### src/rtl/snake_mover_if.sv
// Handshake/bus bundle between a game controller and one snake_mover.
// master drives the control pulses, slave produces the body outputs.
interface snake_mover_if #(
    parameter int MAX_LEN = 16
);
    logic                    tick;
    logic [1:0]              dir_in;
    logic                    dir_valid;
    logic                    grow;
    logic                    stop_in;
    logic                    restart;
    logic [MAX_LEN*10-1:0]   snake;
    logic [9:0]              head;
    logic [4:0]              length;
    logic                    moved;
    logic                    halted;

    modport master (
        output tick, dir_in, dir_valid, grow, stop_in, restart,
        input  snake, head, length, moved, halted
    );

    modport slave (
        input  tick, dir_in, dir_valid, grow, stop_in, restart,
        output snake, head, length, moved, halted
    );
endinterface

### src/rtl/snake_mover.sv
// Per-player snake body generator: moves, wraps, grows and freezes
// one snake, publishing its packed body for the collision checker.
module snake_mover #(
    parameter int         MAX_LEN   = 16,
    parameter int         GRID_MAX  = 30,
    parameter logic [9:0] INIT_HEAD = 10'h002,
    parameter logic [9:0] INIT_TAIL = 10'h001
) (
    input logic         clk,
    input logic         rst_n,
    snake_mover_if.slave bus
);
    localparam logic [9:0] EMPTY = 10'h3FF;
    localparam logic [4:0] GMAX  = 5'(GRID_MAX);
    localparam logic [4:0] LMAX  = 5'(MAX_LEN);

    localparam logic [1:0] D_UP    = 2'b00;
    localparam logic [1:0] D_DOWN  = 2'b01;
    localparam logic [1:0] D_LEFT  = 2'b10;
    localparam logic [1:0] D_RIGHT = 2'b11;

    typedef enum logic {
        RUN  = 1'b0,
        HALT = 1'b1
    } state_t;

    state_t                    r_state;
    state_t                    w_state_nxt;
    logic [MAX_LEN-1:0][9:0]   r_body;
    logic [4:0]                r_len;
    logic [1:0]                r_cur_dir;
    logic [1:0]                r_last_dir;
    logic [2:0]                r_pend;
    logic                      r_moved;

    logic                      w_run;
    logic                      w_move;
    logic                      w_dir_ok;
    logic [1:0]                w_dir;
    logic [2:0]                w_pend_inc;
    logic                      w_full;
    logic                      w_grow_now;
    logic [4:0]                w_len_n;
    logic [4:0]                w_row;
    logic [4:0]                w_col;
    logic [4:0]                w_row_n;
    logic [4:0]                w_col_n;
    logic [MAX_LEN-1:0][9:0]   w_body_n;
    logic [MAX_LEN-1:0][9:0]   w_body_init;

    // FSM state register
    always_ff @(posedge clk or negedge rst_n) begin
        if (!rst_n) begin
            r_state <= RUN;
        end else begin
            r_state <= w_state_nxt;
        end
    end

    // FSM next state: restart dominates, stop freezes a running snake
    always_comb begin
        w_state_nxt = r_state;
        if (bus.restart) begin
            w_state_nxt = RUN;
        end else if (r_state == RUN && bus.stop_in) begin
            w_state_nxt = HALT;
        end
    end

    // FSM outputs: move/turn/grow qualifiers for the datapath
    always_comb begin
        w_run      = (r_state == RUN) && !bus.restart;
        w_move     = w_run && !bus.stop_in && bus.tick;
        // reverse of a direction only differs in bit 0
        w_dir_ok   = w_run && bus.dir_valid &&
                     (bus.dir_in != (r_last_dir ^ 2'b01));
        w_dir      = w_dir_ok ? bus.dir_in : r_cur_dir;
        w_pend_inc = r_pend;
        if (w_run && bus.grow && r_pend != 3'd7) begin
            w_pend_inc = r_pend + 3'd1;
        end
        w_full     = (r_len == LMAX);
        w_grow_now = w_move && !w_full && (w_pend_inc != 3'd0);
        w_len_n    = w_grow_now ? r_len + 5'd1 : r_len;
    end

    always_comb begin
        w_row   = r_body[0][9:5];
        w_col   = r_body[0][4:0];
        w_row_n = w_row;
        w_col_n = w_col;
        unique case (w_dir)
            D_UP:    w_row_n = (w_row == 5'd0) ? GMAX : w_row - 5'd1;
            D_DOWN:  w_row_n = (w_row >= GMAX) ? 5'd0 : w_row + 5'd1;
            D_LEFT:  w_col_n = (w_col == 5'd0) ? GMAX : w_col - 5'd1;
            D_RIGHT: w_col_n = (w_col >= GMAX) ? 5'd0 : w_col + 5'd1;
            default: ;
        endcase
    end

    // Shift body one slot; the extra slot on growth keeps the old tail
    always_comb begin
        w_body_n    = r_body;
        w_body_init = r_body;
        w_body_n[0] = {w_row_n, w_col_n};
        for (int i = 1; i < MAX_LEN; i++) begin
            w_body_n[i] = (5'(i) < w_len_n) ? r_body[i-1] : EMPTY;
        end
        for (int i = 0; i < MAX_LEN; i++) begin
            w_body_init[i] = EMPTY;
        end
        w_body_init[0] = INIT_HEAD;
        w_body_init[1] = INIT_TAIL;
    end

    always_ff @(posedge clk or negedge rst_n) begin
        if (!rst_n) begin
            for (int i = 0; i < MAX_LEN; i++) begin
                r_body[i] <= EMPTY;
            end
            r_body[0]  <= INIT_HEAD;
            r_body[1]  <= INIT_TAIL;
            r_len      <= 5'd2;
            r_cur_dir  <= D_RIGHT;
            r_last_dir <= D_RIGHT;
            r_pend     <= 3'd0;
            r_moved    <= 1'b0;
        end else if (bus.restart) begin
            r_body     <= w_body_init;
            r_len      <= 5'd2;
            r_cur_dir  <= D_RIGHT;
            r_last_dir <= D_RIGHT;
            r_pend     <= 3'd0;
            r_moved    <= 1'b0;
        end else if (w_run) begin
            r_moved <= w_move;
            if (w_move) begin
                r_body     <= w_body_n;
                r_len      <= w_len_n;
                r_cur_dir  <= w_dir;
                r_last_dir <= w_dir;
                if (w_full) begin
                    r_pend <= 3'd0;
                end else if (w_grow_now) begin
                    r_pend <= w_pend_inc - 3'd1;
                end else begin
                    r_pend <= w_pend_inc;
                end
            end else begin
                r_cur_dir <= w_dir;
                r_pend    <= w_pend_inc;
            end
        end else begin
            r_moved <= 1'b0;
        end
    end

    assign bus.snake  = r_body;
    assign bus.head   = r_body[0];
    assign bus.length = r_len;
    assign bus.moved  = r_moved;
    assign bus.halted = (r_state == HALT);
endmodule
### src/flat_wrapper.sv
// flat-port wrapper written by rule: the top's interface ports become plain ports
module snake_mover_flat 
#(
    parameter int         MAX_LEN   = 16,
    parameter int         GRID_MAX  = 30,
    parameter logic [9:0] INIT_HEAD = 10'h002,
    parameter logic [9:0] INIT_TAIL = 10'h001
)
  (clk, rst_n, bus_tick, bus_dir_in, bus_dir_valid, bus_grow, bus_stop_in, bus_restart, bus_snake, bus_head, bus_length, bus_moved, bus_halted);
  snake_mover_if #(.MAX_LEN(MAX_LEN)) bus_i ();
  input logic clk;
  input logic rst_n;
  input wire logic [$bits(bus_i.tick)-1:0] bus_tick;
  input wire logic [$bits(bus_i.dir_in)-1:0] bus_dir_in;
  input wire logic [$bits(bus_i.dir_valid)-1:0] bus_dir_valid;
  input wire logic [$bits(bus_i.grow)-1:0] bus_grow;
  input wire logic [$bits(bus_i.stop_in)-1:0] bus_stop_in;
  input wire logic [$bits(bus_i.restart)-1:0] bus_restart;
  output wire logic [$bits(bus_i.snake)-1:0] bus_snake;
  output wire logic [$bits(bus_i.head)-1:0] bus_head;
  output wire logic [$bits(bus_i.length)-1:0] bus_length;
  output wire logic [$bits(bus_i.moved)-1:0] bus_moved;
  output wire logic [$bits(bus_i.halted)-1:0] bus_halted;
  assign bus_i.tick = bus_tick;
  assign bus_i.dir_in = bus_dir_in;
  assign bus_i.dir_valid = bus_dir_valid;
  assign bus_i.grow = bus_grow;
  assign bus_i.stop_in = bus_stop_in;
  assign bus_i.restart = bus_restart;
  assign bus_snake = bus_i.snake;
  assign bus_head = bus_i.head;
  assign bus_length = bus_i.length;
  assign bus_moved = bus_i.moved;
  assign bus_halted = bus_i.halted;
  snake_mover #(.MAX_LEN(MAX_LEN), .GRID_MAX(GRID_MAX), .INIT_HEAD(INIT_HEAD), .INIT_TAIL(INIT_TAIL)) u_core (.clk(clk), .rst_n(rst_n), .bus(bus_i));
endmodule
### config.mk
export PLATFORM = asap7
export DESIGN_NAME = snake_mover_flat
export DESIGN_NICKNAME = d
export VERILOG_FILES = /design/src/rtl/snake_mover_if.sv /design/src/rtl/snake_mover.sv /design/src/flat_wrapper.sv
export SDC_FILE = /design/constraint.sdc
export NUM_CORES = 1
export LEC_CHECK = 0
export ABC_AREA = 1
export BUFFER_PORTS_ARGS = -buffer_cell BUFx2_ASAP7_75t_R
export CAP_MARGIN = 20
export CORE_UTILIZATION = 35
export CORNER = WC
export CTS_BUF_LIST = BUFx8_ASAP7_75t_R
export DETAILED_ROUTE_END_ITERATION = 8
export GPL_ROUTABILITY_DRIVEN = 0
export PLACE_DENSITY = 0.53
export REMOVE_ABC_BUFFERS = 1
export SYNTH_ARGS = -nofsm -noshare
export SYNTH_HDL_FRONTEND = slang
export SYNTH_SLANG_ARGS = --single-unit
### constraint.sdc
# times in ps, capacitances in fF
create_clock -name clk -period 856 [get_ports clk]
set_clock_uncertainty 20 [all_clocks]
set_input_delay 42.8 -clock clk [delete_from_list [all_inputs] [get_ports clk]]
set_output_delay 42.8 -clock clk [all_outputs]
set_load 2 [all_outputs]
### asap7_excerpts/config.mk
# Excerpt of asap7/config.mk
# The design's config.mk overrides what is set with ?=.
export DONT_USE_CELLS          = *x1p*_ASAP7* *xp*_ASAP7*
export DONT_USE_CELLS          += SDF* ICG*
export PLACE_DENSITY ?= 0.60
export MIN_ROUTING_LAYER       ?= M2
export MIN_CLK_ROUTING_LAYER   ?= M4
export MAX_ROUTING_LAYER       ?= M7
### asap7_excerpts/tech.lef
# Excerpt of asap7/lef/asap7_tech_1x_201209.lef
LAYER M1
  TYPE ROUTING ;
  DIRECTION VERTICAL ;
  PITCH 0.036 ;
  WIDTH 0.018 ;
END M1
LAYER M2
  TYPE ROUTING ;
  DIRECTION HORIZONTAL ;
  WIDTH 0.018 ;
  PITCH 0.045 0.036 ;
END M2
LAYER M3
  TYPE ROUTING ;
  DIRECTION VERTICAL ;
  PITCH 0.036 ;
  WIDTH 0.018 ;
END M3
LAYER M4
  TYPE ROUTING ;
  DIRECTION HORIZONTAL ;
  PITCH 0.048 ;
  WIDTH 0.024 ;
END M4
LAYER M5
  TYPE ROUTING ;
  DIRECTION VERTICAL ;
  PITCH 0.048 ;
  WIDTH 0.024 ;
END M5
LAYER M6
  TYPE ROUTING ;
  DIRECTION HORIZONTAL ;
  PITCH 0.064 ;
  WIDTH 0.032 ;
END M6
LAYER M7
  TYPE ROUTING ;
  DIRECTION VERTICAL ;
  PITCH 0.064 ;
  WIDTH 0.032 ;
  TYPE ROUTING ;
  DIRECTION VERTICAL ;
END M7
# Excerpt of asap7/lef/asap7sc7p5t_28_R_1x_220121a.lef
SITE asap7sc7p5t
  CLASS CORE ;
  SIZE 0.054 BY 0.270 ;
END asap7sc7p5t
### asap7_excerpts/setRC.tcl
# Excerpt of asap7/setRC.tcl
# kohm/um and fF/um, for estimates until the routed wires are extracted.
set_layer_rc -layer M2 -resistance 4.62311E-02 -capacitance 1.84542E-01
set_layer_rc -layer M3 -resistance 3.63251E-02 -capacitance 1.53955E-01
set_layer_rc -layer M4 -resistance 2.03083E-02 -capacitance 1.89434E-01
set_layer_rc -layer M5 -resistance 1.93005E-02 -capacitance 1.71593E-01
set_layer_rc -layer M6 -resistance 1.18619E-02 -capacitance 1.76146E-01
set_layer_rc -layer M7 -resistance 1.25311E-02 -capacitance 1.47030E-01
set_wire_rc -signal -resistance 3.23151E-02 -capacitance 1.73323E-01
set_wire_rc -clock -resistance 5.13971E-02 -capacitance 1.44549E-01
### asap7_excerpts/cells.lib
/* An excerpt, not the whole library; the values are those that the flow read. Cells: for some kinds
   of gate, the type with the most instances after synthesis of run 1. Some cells of the worst setup
   path after layout of run 1 are included. Some of that path's arcs have their delay table, in
   full. All files have the units and conditions of the first. Other cells, attributes and tables
   are omitted. */
/* asap7/lib/NLDM/asap7sc7p5t_AO_RVT_SS_nldm_211120.lib.gz */
library (asap7sc7p5t_AO_RVT_SS_nldm_211120) {
  delay_model : table_lookup;
  capacitive_load_unit (1,ff);
  leakage_power_unit : "1pW";
  time_unit : "1ps";
  voltage_unit : "1V";
  input_threshold_pct_fall : 50;
  input_threshold_pct_rise : 50;
  nom_temperature : 100;
  nom_voltage : 0.63;
  output_threshold_pct_fall : 50;
  output_threshold_pct_rise : 50;
  slew_lower_threshold_pct_fall : 10;
  slew_lower_threshold_pct_rise : 10;
  slew_upper_threshold_pct_fall : 90;
  slew_upper_threshold_pct_rise : 90;
  operating_conditions (PVT_0P63V_100C) {
    process : 1;
    temperature : 100;
    voltage : 0.63;
  }
  lu_table_template (delay_template_7x7_x1) {
    variable_1 : input_net_transition;
    variable_2 : total_output_net_capacitance;
  }
  cell (AOI21x1_ASAP7_75t_R) {
    area : 0.11664;
    leakage_power () {
      value : 1808.77;
    }
    pin (Y) {
      direction : output;
      function : "(!A1 * !B) + (!A2 * !B)";
      timing () {
        related_pin : "A2";
        timing_sense : negative_unate;
        timing_type : combinational;
        cell_fall (delay_template_7x7_x1) {
          index_1 ("5, 10, 20, 40, 80, 160, 320");
          index_2 ("0.36, 0.72, 1.44, 2.88, 5.76, 11.52, 23.04");
          values ( \
            "9.17228, 10.7989, 14.006, 20.3367, 32.9258, 58.0341, 108.189", \
            "10.5141, 12.1533, 15.3691, 21.7282, 34.3128, 59.4333, 109.574", \
            "12.8582, 14.7071, 18.0327, 24.4116, 37.0325, 62.1217, 112.219", \
            "16.4604, 18.6395, 22.541, 29.6529, 42.3561, 67.3066, 117.723", \
            "21.5378, 24.4208, 29.4276, 37.9724, 52.5828, 78.2096, 128.611", \
            "28.1903, 32.1549, 38.9554, 50.2978, 68.5591, 98.1396, 150.36", \
            "37.0893, 42.5144, 51.7831, 67.3349, 91.6053, 128.979, 189.995" \
          );
        }
      }
    }
    pin (A1) {
      direction : input;
      capacitance : 1.02945;
    }
    pin (A2) {
      direction : input;
      capacitance : 0.885352;
    }
    pin (B) {
      direction : input;
      capacitance : 1.06635;
    }
  }
}
/* asap7/lib/NLDM/asap7sc7p5t_INVBUF_RVT_SS_nldm_220122.lib.gz */
library (asap7sc7p5t_INVBUF_RVT_SS_nldm_211120) {
  cell (INVx1_ASAP7_75t_R) {
    area : 0.04374;
    leakage_power () {
      value : 707.158;
    }
    pin (Y) {
      direction : output;
      function : "!A";
    }
    pin (A) {
      direction : input;
      capacitance : 0.578766;
    }
  }
}
/* asap7/lib/NLDM/asap7sc7p5t_SEQ_RVT_SS_nldm_220123.lib */
library (asap7sc7p5t_SEQ_RVT_SS_nldm_220123) {
  cell (DFFASRHQNx1_ASAP7_75t_R) {
    area : 0.37908;
    leakage_power () {
      value : 4004.39;
    }
    pin (QN) {
      direction : output;
      function : "IQN";
    }
    pin (CLK) {
      direction : input;
      capacitance : 0.433982;
    }
    pin (D) {
      direction : input;
      capacitance : 0.527811;
    }
    pin (RESETN) {
      direction : input;
      capacitance : 0.704025;
    }
    pin (SETN) {
      direction : input;
      capacitance : 1.02641;
    }
    ff (IQN,IQNN) {
      clear : "!SETN";
      clocked_on : "CLK";
      next_state : "!D";
      preset : "!RESETN";
    }
  }
}
/* asap7/lib/NLDM/asap7sc7p5t_SIMPLE_RVT_SS_nldm_211120.lib.gz */
library (asap7sc7p5t_SIMPLE_RVT_SS_nldm_211120) {
  lu_table_template (delay_template_7x7_x1) {
    variable_1 : input_net_transition;
    variable_2 : total_output_net_capacitance;
  }
  cell (AND3x1_ASAP7_75t_R) {
    area : 0.08748;
    leakage_power () {
      value : 1507.8;
    }
    pin (Y) {
      direction : output;
      function : "(A * B * C)";
    }
    pin (A) {
      direction : input;
      capacitance : 0.548668;
    }
    pin (B) {
      direction : input;
      capacitance : 0.511133;
    }
    pin (C) {
      direction : input;
      capacitance : 0.510343;
    }
  }
  cell (NOR2x1_ASAP7_75t_R) {
    area : 0.08748;
    leakage_power () {
      value : 1352.53;
    }
    pin (Y) {
      direction : output;
      function : "(!A * !B)";
    }
    pin (A) {
      direction : input;
      capacitance : 0.940205;
    }
    pin (B) {
      direction : input;
      capacitance : 0.955654;
    }
  }
  cell (OR3x1_ASAP7_75t_R) {
    area : 0.08748;
    pin (Y) {
      direction : output;
      function : "(A) + (B) + (C)";
      timing () {
        related_pin : "A";
        timing_sense : positive_unate;
        timing_type : combinational;
        cell_fall (delay_template_7x7_x1) {
          index_1 ("5, 10, 20, 40, 80, 160, 320");
          index_2 ("0.72, 1.44, 2.88, 5.76, 11.52, 23.04, 46.08");
          values ( \
            "40.2782, 45.7847, 54.8203, 70.3233, 98.9317, 154.837, 266.233", \
            "41.0128, 46.5391, 55.5728, 71.062, 99.6926, 155.596, 266.997", \
            "43.2267, 48.7517, 57.772, 73.2835, 101.901, 157.831, 269.216", \
            "48.7704, 54.2611, 63.2867, 78.7947, 107.433, 163.352, 274.741", \
            "58.1873, 64.1409, 73.3708, 89.0467, 117.685, 173.83, 285.179", \
            "71.2779, 77.2032, 86.6937, 102.781, 132.016, 187.896, 299.295", \
            "89.822, 96.1613, 106.068, 122.492, 151.865, 208.502, 320.693" \
          );
        }
      }
    }
    pin (A) {
      direction : input;
      capacitance : 0.549179;
    }
    pin (B) {
      direction : input;
      capacitance : 0.510903;
    }
    pin (C) {
      direction : input;
      capacitance : 0.511424;
    }
  }
}
* Use of the excerpt's cells after synthesis of run 1 *
instances and area
  cell              count  area of all instances (um2)
  INVx1             193    8.442
  DFFASRHQNx1       174    65.960
  AOI21x1           111    12.947
  NOR2x1            101    8.835
  AND3x1            89     7.786
  OR3x1             4      0.350
  other types (23)  303    32.732
  total             975    137.052

* Cell delays on the worst setup path of the routed design of run 1 *
Extracted parasitics: loads include the wires, and delays are computed at the effective capacitance, not at the whole load.

launch
  path type = reg-to-reg
  launch clock arrival = 92.5 ps

arcs
  cell         pins     edges       wire delay to the input (ps)  input transition (ps)  fanout  output load (fF)  cell delay (ps)
  DFFASRHQNx1  CLK->QN  rise->rise  0.0                           26.2                   3       3.95              112.9
  INVx2        A->Y     rise->fall  0.2                           78.8                   6       4.89              39.0
  OR3x1        A->Y     fall->fall  0.6                           45.5                   2       2.04              59.3
  OAI21x1      A2->Y    fall->rise  0.2                           33.3                   8       9.21              75.8
  INVx2        A->Y     rise->fall  1.2                           145.4                  2       2.93              40.5
  NAND2x2      A->Y     fall->rise  0.2                           45.9                   6       6.12              45.2
  OAI21x1      A2->Y    rise->fall  0.4                           59.7                   8       6.94              52.6
  AOI21x1      A1->Y    fall->rise  0.5                           77.7                   3       2.42              40.9
  INVx2        A->Y     rise->fall  0.2                           53.9                   13      16.51             60.6
  AOI21x1      B->Y     fall->rise  0.7                           96.2                   10      12.93             118.1
  AOI21x1      A2->Y    rise->fall  8.5                           209.4                  1       0.77              35.9

at the end point
  arrival = 786.0 ps
  required time = 917.7 ps
  path slack = 131.7 ps

==> out/metrics.yaml, run 1 <==
global_route:
  grt_max_degree: 67
  grt_pass1_wl_mm: 5.04
  overflow: 0
  grt_pass1_vias: 8887
  grt.total_usage_pct: 8.44
setup_path:
  startpoint_type: "flop"
  cp.required_ps: 918
  cp_max_fo: 13
  slowest_delay_ps: 118
  critPathKind: "flop to flop"
  cp_cell_sequence: "INVx2 > OR3x1 > OAI21x1 > INVx2 > NAND2x2 > OAI21x1 > AOI21x1 > INVx2 > AOI21x1 > AOI21x1"
  path_depth: 10
  rr_endpoint: "u_core.bus.snake[134]"
  cp.arrival_ps: 786
  endpoint_kind: "flop"
  ff2ff_path_depth: 10
  rr_startpoint: "u_core.bus.length[2]"
  reg2reg_slack_ps: 132
  cp_top_family: "compound AO/OA/AOI/OAI gates"
  cpMaxStageDelayCell: "AOI21x1"
  worst-path-buf-inv: 3
synth:
  synth_comb_area_leader: "compound AO/OA/AOI/OAI gates"
  ys.flop_type: "DFFASRHQNx1"
  synth_area_um2: 137
  synth_seq_cells: 174
  postSynth.asyncResetShare_pct: 100
  yosys_warnings: 1
  yosys.area_share.simple_pct: 19.6
  synth_cell_types: 29
  synth_xor_area_share_pct: 1.52
  synthCells: 975
  ys_seq_area_share_pct: 48.1
  synth-compound-area-share_pct: 20.9
  syn_area_per_cell_um2: 0.141
  synth_fa_ha_area_share_pct: 0
detailed_routing:
  postRouteAntennaNets: 0
  wl_m2_mm: 1.28
  wl_m3_mm: 1.65
  wl_m4_um: 288
  wirelength_mm: 3.29
  vias: 9658
  via_per_inst: 6.58
  drt_drc_violations_left: 0
  wire_per_inst_um: 2.24
  drt-pass1-iter-count: 4
  first_iter_violations: 131
floorplanning:
  die_w_um: 21.8
  dieArea_um2: 475
  core_um2: 383
  initial_core_util_pct: 35.8
  ios: 186
  num_rows: 72
  die_y_um: 21.8
timing:
  fin_ws_ps: 132
  relSlewSlack_pct: 30.3
  timing.hold.ws_ps: 4.82
  fin_crit_sh_pct: 84.6
  setup_viol: 0
  max_freq_ghz: 1.38
  finalHoldViolCount: 0
  tightest_slew_ps: 223
  slew_violations: 0
  rsz0062_at_grt: "false"
  fin_crit_ps: 724
power_and_ir_drop:
  vdd_drop_max_mv: 1.08
  leakage_uw: 1.71
  p_per_area_mw_per_mm2: 2210
  total_power_uw: 364
clocking:
  cts-root-buf: "BUFx8"
  clkSinkCount: 174
  cts_tree: "built"
  clk_latency_ps: 95
  cts_max_path_buffers: 2
  numCtsBuffers: 17
  cts.htree.levels: 4
  cts_hold_buf: 7
  cts.clk_slew.worst_paths_ps: 26
  post-cts-setup-buffers: 0
placed_design:
  port_buffers: 185
  hpwl_mm: 2.36
  place_ws_ps: 79.7
layout:
  diodes: 0
  syn2layout_area_growth_pct: 20.1
  final_cell_mix: "BUFx2, INVx1, DFFASRHQNx1, TIEHIx1, AOI21x1"
  drive_gt1_share_pct: 23.1
  final_common_cell: "BUFx2"
  fin_nets: 1319
status:
  outcome: "finished, final reports clean"
min_path:
  hold_depth: 4
  hp-class: "input pin to flop"
  hp-start: "bus_tick"
  hold_end: "u_core.bus.moved"
run:
  max_cap_viol_count: 0
[report_power, final]
| part | total [µW] | leakage [µW] | switching, µW | internal, µW |
|---|---|---|---|---|
| clock network | 141 | 0.0855 | 71.2 | 70.2 |
| logic | 59.7 | 1.12 | 42.5 | 16.0 |
| registers | 163 | 0.500 | 2.79 | 160 |
[layer usage]
layer / vias up / part of all wire [%] / track usage [%]
M5: 0 / 2.2 / 1.87
M1: 3575 / - / -
M6: 0 / 0 / 0
M3: 456 / 50 / 17.3
M7: - / 0 / 0
M4: 84 / 8.7 / 3.17
M2: 5543 / 39 / 18.9
[through the flow]
stage	setup TNS (ps)	area, µm²	util [%]	instances
CTS	0	165	43.0	1467
global route	0	165	43.0	1467
finish	0	165	43.0	1467
global placement	0	159	41.5	1428
detailed placement	0	159	41.5	1428
floorplan	-46535	140	-	1086
[registers in the layout (all words and copies together), names as in the netlist]
register,flops
u_core.bus.halted,1
u_core.bus.head,10
u_core.bus.length,5
u_core.bus.moved,1
u_core.bus.snake,150
u_core.r_cur_dir,2
u_core.r_last_dir,2
u_core.r_pend,3
[how the worst max path moves through the flow]
stage / from / to / slack (ps)
detailed placement: bus_restart / u_core.bus.snake[134] / 80
global route: u_core.bus.length[2] / u_core.bus.snake[134] / 96
floorplan: u_core.bus.halted / u_core.bus.snake[110] / -644
CTS: u_core.bus.length[2] / u_core.bus.snake[134] / 130
global placement: bus_restart / u_core.bus.snake[136] / 89
finish: u_core.bus.length[2] / u_core.bus.snake[134] / 132
[synth_stat cells, types with 2 or more instances]
library cell    n  area (µm²)
OR3x1           4       0.350
AOI21x1       111        12.9
NOR3x1          3       0.481
INVx1         193        8.44
NAND2x2         2       0.292
AO21x1          8       0.700
OAI22x1        12        1.75
BUFx3           6       0.525
NOR2x2          2       0.292
OAI21x1        36        4.20
AOI22x1        54        7.87
XOR2x2         12        1.92
NAND3x2         2       0.583
NOR2x1        101        8.84
NAND2x1        54        4.72
OA21x2          9       0.919
AND3x1         89        7.79
BUFx2          56        4.08
DFFASRHQNx1   174        66.0
NAND3x1         3       0.481
INVx2           4       0.233
AND2x2         33        2.89
[cells by family (layout without fill, tap and decap cells)]
group | Yosys count | in the layout
other | 1 | 174
DFF | 174 | 174
buffers and inverters | 260 | 435
xor gates and xnor gates | 13 | 13
and+or+nand+nor | 295 | 295
AOI/OAI and AO/OA | 232 | 232
[worst register-to-register path, stage delays in order (launching register included)]
cell	delay, ps
DFFASRHQNx1	113
INVx2	39
OR3x1	60
OAI21x1	76
INVx2	42
NAND2x2	45
OAI21x1	53
AOI21x1	41
INVx2	61
AOI21x1	119
AOI21x1	44
[final cells by class]
| class | instances | area [µm²] |
|---|---|---|
| timing repair buffer | 205 | 15.5 |
| inverter | 198 | 8.82 |
| clock buffer | 21 | 3.67 |
| tie | 174 | 7.61 |
| fill | 2065 | 219 |
| multi-input combinational | 540 | 57.7 |
| clock inverter | 11 | 1.21 |
| tap | 144 | 4.20 |
| sequential | 174 | 66.0 |
Note: power is estimated with default switching activity, not from simulation.
==> run 2: changes to the inputs <==
==> constraint.sdc (replaced) <==
# times in ps, capacitances in fF
create_clock -name clk -period 745 [get_ports clk]
set_clock_uncertainty 20 [all_clocks]
set_input_delay 37.25 -clock clk [delete_from_list [all_inputs] [get_ports clk]]
set_output_delay 37.25 -clock clk [all_outputs]
set_load 2 [all_outputs]
==> run 2 against run 1 <==
Design area up 0.41%. Total power up 14%. Fmax rose by 6.9%. Worst setup slack got worse by 64 ps. Non-clock buffer count rose by 5. Largest power group unchanged. Register-to-register slack got worse by 64 ps. Die area is the same. Final cell count up 0.34%. Hold slack better by 0.89 ps. Combinational power up 16%. Clock power rose by 13%. Sequential power up 15%. Critical endpoint is now u_core.bus.snake[136].
==> out/metrics.yaml, run 2 (synthesized netlist as in run 1, its figures left out) <==
placed_design:
  port_buffers: 185  # unchanged
  place_ws_ps: 70.7  # -8.95 ps
  hpwl_mm: 2.34  # -0.99%
setup_path:
  slowest_delay_ps: 107  # -11 ps
  cp_cell_sequence: "INVx2 > NOR2x2 > NAND3x2 > INVx4 > OAI21x1 > BUFx2 > OAI21x1 > OAI21x1 > AOI21x1 > INVx2 > AOI21x1 > AOI21x1"
  critPathKind: "flop to flop"
  cpMaxStageDelayCell: "DFFASRHQNx1"
  cp_max_fo: 13  # unchanged
  cp.arrival_ps: 716  # -70 ps
  endpoint_kind: "flop"
  cp.required_ps: 783  # -135 ps
  startpoint_type: "flop"
clocking:
  cts-root-buf: "BUFx8"
  clk_latency_ps: 96  # about the same
  cts_tree: "built"
  cts.htree.levels: 4  # unchanged
  cts_max_path_buffers: 2  # unchanged
  cts_hold_buf: 9  # +2
  numCtsBuffers: 17  # unchanged
  cts.clk_slew.worst_paths_ps: 29  # +3 ps
  clkSinkCount: 174  # unchanged
  post-cts-setup-buffers: 0  # unchanged
timing:
  max_freq_ghz: 1.48  # +6.9%
  relSlewSlack_pct: 26.6  # -3.8 points
  tightest_slew_ps: 235  # +12.0 ps
  setup_viol: 0  # unchanged
  finalHoldViolCount: 0  # unchanged
  rsz0062_at_grt: "false"
  fin_crit_ps: 677  # -46.9 ps
  timing.hold.ws_ps: 5.71  # +0.889 ps
  slew_violations: 0  # unchanged
  fin_ws_ps: 67.6  # -64.1 ps
  fin_crit_sh_pct: 90.9  # +6.3 points
status:
  outcome: "finished, final reports clean"
detailed_routing:
  drt-pass1-iter-count: 4  # unchanged
  drt_drc_violations_left: 0  # unchanged
  via_per_inst: 6.67  # +1.3%
  first_iter_violations: 169  # +29%
  wire_per_inst_um: 2.23  # -0.82%
  vias: 9821  # +1.7%
  postRouteAntennaNets: 0  # unchanged
  wirelength_mm: 3.28  # -0.49%
layout:
  drive_gt1_share_pct: 23.3  # +0.21 points
  fin_nets: 1324  # +0.38%
  ff_latch_area_um2: 66.0  # unchanged
  syn2layout_area_growth_pct: 20.6
  largest_reg_flops: 150  # unchanged
  fillCellCount: 2044  # -1.0%
  multi_input_area_um2: 57.7  # unchanged
  final_cell_mix: "BUFx2, INVx1, DFFASRHQNx1, TIEHIx1, AOI21x1"
  final_common_cell: "BUFx2"
  diodes: 0  # unchanged
power_and_ir_drop:
  p_per_area_mw_per_mm2: 2520  # +14%
  vdd_drop_max_mv: 1.12  # +3.5%
  leakage_uw: 1.71  # +0.40%
global_route:
  grt_pass1_wl_mm: 5.03  # -0.34%
  grtUsagem4_pct: 3.23  # +0.065 points
  grt_use_m2_pct: 19.3  # +0.38 points
  grt.total_usage_pct: 8.42  # -0.018 points
  busiest_layer: "M2"
  grt_max_degree: 92  # +37%
  grt_pass1_vias: 8814  # -0.82%
  overflow: 0  # unchanged
  m3_usage_pct: 16.8  # -0.46 points
floorplanning:
  initial_core_util_pct: 35.8  # unchanged
  ios: 186  # unchanged
  dieArea_um2: 475  # unchanged
  die_y_um: 21.8  # unchanged
  num_rows: 72  # unchanged
  core_um2: 383  # unchanged
  die_w_um: 21.8  # unchanged
min_path:
  hp-class: "input pin to flop"
run:
  max_cap_viol_count: 0  # unchanged
==> run 2: critical path: cells and delay by family, from the launching register on <==
| kind | cells | cell delay [ps] |
|---|---|---|
| AO/OA/AOI/OAI | 6 | 261 |
| buffers and inverters | 4 | 188 |
| flip-flops | 1 | 107 |
| AND/OR/NAND/NOR | 2 | 56 |
==> run 2: cell type report <==
| cell class | count | share of cell area, % |
|---|---|---|
| tap | 144 | 2.54 |
| multi-input combinational | 540 | 34.9 |
| clock inverter | 14 | 1.18 |
| inverter | 198 | 5.34 |
| timing repair buffer | 210 | 9.62 |
| clock buffer | 18 | 1.91 |
| sequential | 174 | 39.9 |
| tie | 174 | 4.60 |
==> run 2: stage by stage <==
| stage | cells | util [%] | total power, µW | TNS, ps | cell area (µm²) |
|---|---|---|---|---|---|
| after detailed placement | 1431 | 41.6 | 261 | 0 | 159 |
| after global routing | 1472 | 43.1 | 431 | 0 | 165 |
| after floorplan | 1086 | - | 241 | -64349 | 140 |
| after CTS | 1472 | 43.1 | 420 | 0 | 165 |
| final | 1472 | 43.1 | 416 | 0 | 165 |
| after global placement | 1431 | 41.6 | 261 | 0 | 159 |
==> run 2: power by group <==
part           total, µW  switching [µW]  internal, µW
combinational       69.0            49.0          18.8
clock                160            87.2          72.5
sequential           188            3.17           184
total                416             139           275
==> run 2: path summary, 6_finish.rpt <==
kind | from | endpoint | slack (ps) | cells after the start
setup / recovery | u_core.bus.halted | u_core.bus.snake[136] | 68 | 12
hold / removal | bus_stop_in | u_core.bus.moved | 6 | 5
setup reg to reg | u_core.bus.halted | u_core.bus.snake[136] | 68 | 12
hold reg to reg | u_core.bus.snake[57] | u_core.bus.snake[57] | 63 | 1
max in group asynchronous | rst_n | u_core.bus.snake[26] | 585 | 3
min in group asynchronous | rst_n | u_core.bus.snake[84] | 6 | 3
==> run 2: layer usage <==
| metal | routed length, µm | share of wire (%) |
|---|---|---|
| M6 | 0 | 0 |
| M4 | 304 | 9.3 |
| M2 | 1270 | 39 |
| M5 | 72 | 2.2 |
| M3 | 1630 | 50 |
| M7 | 0 | 0 |
==> run 3: changes to the inputs <==
--- a/config.mk
+++ b/config.mk
@@ -8,6 +8,7 @@
 export ABC_AREA = 1
 export BUFFER_PORTS_ARGS = -buffer_cell BUFx2_ASAP7_75t_R
 export CAP_MARGIN = 20
+export CORE_MARGIN = 2
 export CORE_UTILIZATION = 35
 export CORNER = WC
 export CTS_BUF_LIST = BUFx8_ASAP7_75t_R
==> run 3 against run 2 <==
Combinational power barely moved. Hold slack gained 0.12 ps. Worst setup slack lost 17 ps. Largest cell class unchanged. Largest power group unchanged.
==> out/metrics.yaml, run 3 (synthesized netlist as in run 1, its figures left out) <==
status:
  outcome: "finished, final reports clean"
setup_path:
  cp.required_ps: 779  # -4 ps
  cp_max_fo: 30  # +17
  cp_common_cell: "OAI21x1"
  startpoint_type: "flop"
  cp_cell_sequence: "INVx2 > NOR2x2 > NAND3x2 > INVx4 > OAI21x1 > BUFx2 > OAI21x1 > OAI21x1 > AOI21x1 > BUFx2 > AND2x2 > AOI22x1"
  critPathKind: "flop to flop"
  cp.arrival_ps: 728  # +13 ps
  slowest_delay_ps: 110  # +3 ps
  endpoint_kind: "flop"
  cpMaxStageDelayCell: "DFFASRHQNx1"
layout:
  multi_input_area_um2: 57.7  # unchanged
  final_cell_mix: "BUFx2, INVx1, DFFASRHQNx1, TIEHIx1, AOI21x1"
  fin_nets: 1324  # unchanged
  drive_gt1_share_pct: 23.3  # unchanged
  postLayoutCellArea_um2: 165  # about the same
  fin_util_pct: 43.2  # about the same
  ff_latch_area_um2: 66.0  # unchanged
  fillCellCount: 2069  # +1.2%
  largest_reg_flops: 150  # unchanged
  syn2layout_area_growth_pct: 20.7  # about the same
  diodes: 0  # unchanged
  final_common_cell: "BUFx2"
timing:
  setup_tns_ps: 0  # unchanged
  relSlewSlack_pct: 14.6  # -12 points
  setup_viol: 0  # unchanged
  finalHoldViolCount: 0  # unchanged
  fin_crit_ps: 694  # +16.9 ps
  rsz0062_at_grt: "false"
  fin_crit_sh_pct: 93.2  # +2.3 points
  tightest_slew_ps: 273  # +38.3 ps
  max_freq_ghz: 1.44  # -2.4%
  slew_violations: 0  # unchanged
clocking:
  clk_latency_ps: 95  # about the same
  cts.htree.levels: 4  # unchanged
  cts-root-buf: "BUFx8"
  cts_tree: "built"
  clkSinkCount: 174  # unchanged
  cts_max_path_buffers: 2  # unchanged
  cts.clk_slew.worst_paths_ps: 31  # +2 ps
  numCtsBuffers: 17  # unchanged
floorplanning:
  initial_core_util_pct: 35.8  # unchanged
  dieArea_um2: 566  # +19%
  die_w_um: 23.8  # +9.2%
  num_rows: 72  # unchanged
  core_um2: 383  # unchanged
  die_y_um: 23.8  # +9.2%
  ios: 186  # unchanged
detailed_routing:
  drt-pass1-iter-count: 2  # -2
  first_iter_violations: 201  # +19%
  wl_m2_mm: 1.40  # +11%
  vias: 9797  # -0.24%
  drt_drc_violations_left: 0  # unchanged
  wirelength_mm: 3.48  # +6.3%
  wl_m3_mm: 1.64  # +0.49%
  via_per_inst: 6.66  # -0.24%
  postRouteAntennaNets: 0  # unchanged
  wire_per_inst_um: 2.37  # +6.3%
  wl_m4_um: 354  # +16%
global_route:
  grt.total_usage_pct: 7.41  # -1.0 points
  grt_pass1_vias: 8815  # +0.011%
  grt_pass1_wl_mm: 5.29  # +5.2%
  overflow: 0  # unchanged
  grt_use_m2_pct: 17.6  # -1.7 points
  m3_usage_pct: 14.4  # -2.4 points
  busiest_layer: "M2"
  grtUsagem4_pct: 2.85  # -0.38 points
  grt_max_degree: 84  # -8.7%
placed_design:
  placed_area_um2: 159  # about the same
  hpwl_mm: 2.54  # +8.5%
  port_buffers: 185  # unchanged
power_and_ir_drop:
  vdd_drop_max_mv: 1.03  # -7.9%
  power_frac_clock_pct: 38.3  # about the same
  leakage_uw: 1.71  # -0.19%
  p_per_area_mw_per_mm2: 2510  # -0.16%
  pwr-share-seq_pct: 45.1  # about the same
  comb_power_share_pct: 16.6  # about the same
  total_power_uw: 416  # about the same
  switching_share_pct: 33.4  # -0.052 points
  p_int_uw: 275  # about the same
  p_sw_uw: 139  # -0.23%
min_path:
  hp-class: "input pin to flop"
run:
  max_cap_viol_count: 0  # unchanged
## run 3: cell count changes in the layout (fill, tap and decap cells not counted)
cell / change
BUFx5: +2
BUFx6f: -2
CKINVDCx5p33: +1
INVx2: +1
INVx3: -1
INVx4: -2
INVx5: +1
INVx6: +1
INVx8: -1
## run 3: path summary, 6_finish.rpt
path,depth (start not counted),startpoint,to,slack (ps)
max,12,u_core.bus.halted,u_core.bus.snake[72],51
min,4,bus_restart,u_core.r_cur_dir[0],6
max reg2reg,12,u_core.bus.halted,u_core.bus.snake[72],51
min reg2reg,1,u_core.bus.snake[59],u_core.bus.snake[59],63
max in group asynchronous,3,rst_n,u_core.bus.snake[24],586
min in group asynchronous,3,rst_n,u_core.bus.length[4],7
## run 3: area by class of cell
cell class              instances  area share (%)
clock buffers                  18            1.90
tie cells                     174            4.60
clock inverters                14            1.30
multi-input cells             540            34.9
well taps                     144            2.54
inverters                     198            5.33
flip-flops and latches        174            39.9
repair buffers                210            9.58
## run 3: critical path, delay by kind of cell (launching register included)
family	cells	cell delay (ps)
flops	1	110
compound gates	5	155
buf+inv	4	207
simple gates	3	152
## run 3: per-stage QoR
step	hold slack [ps]	worst slack (ps)	std cells
finish	5.84	50.7	1472
global route	3.05	17.2	1472
CTS	3.06	47.7	1472
detailed placement	60.3	55.1	1430
global placement	61.1	60.2	1430
floorplan	-25.6	-755	1086
## run 3: repair_timing
action | CTS | global route
endpoints found under the hold margin | 64 | 0
setup buffers | 0 | 0
hold buffers | 10 | 0
## run 3: metal layers
layer  vias up  share of wire, %
M3         555                47
M1        3584                 -
M4          90                10
M5           0               2.5
M7           -                 0
M2        5568                40
M6           0                 0
## run 3: power groups by stage
stage,clock network [µW],registers (µW),logic [µW]
global placement,0,192,69.0
finish,159,188,68.9
floorplan,0,192,49.0
detailed placement,0,192,69.0
CTS,163,188,70.0
global route,169,188,73.6
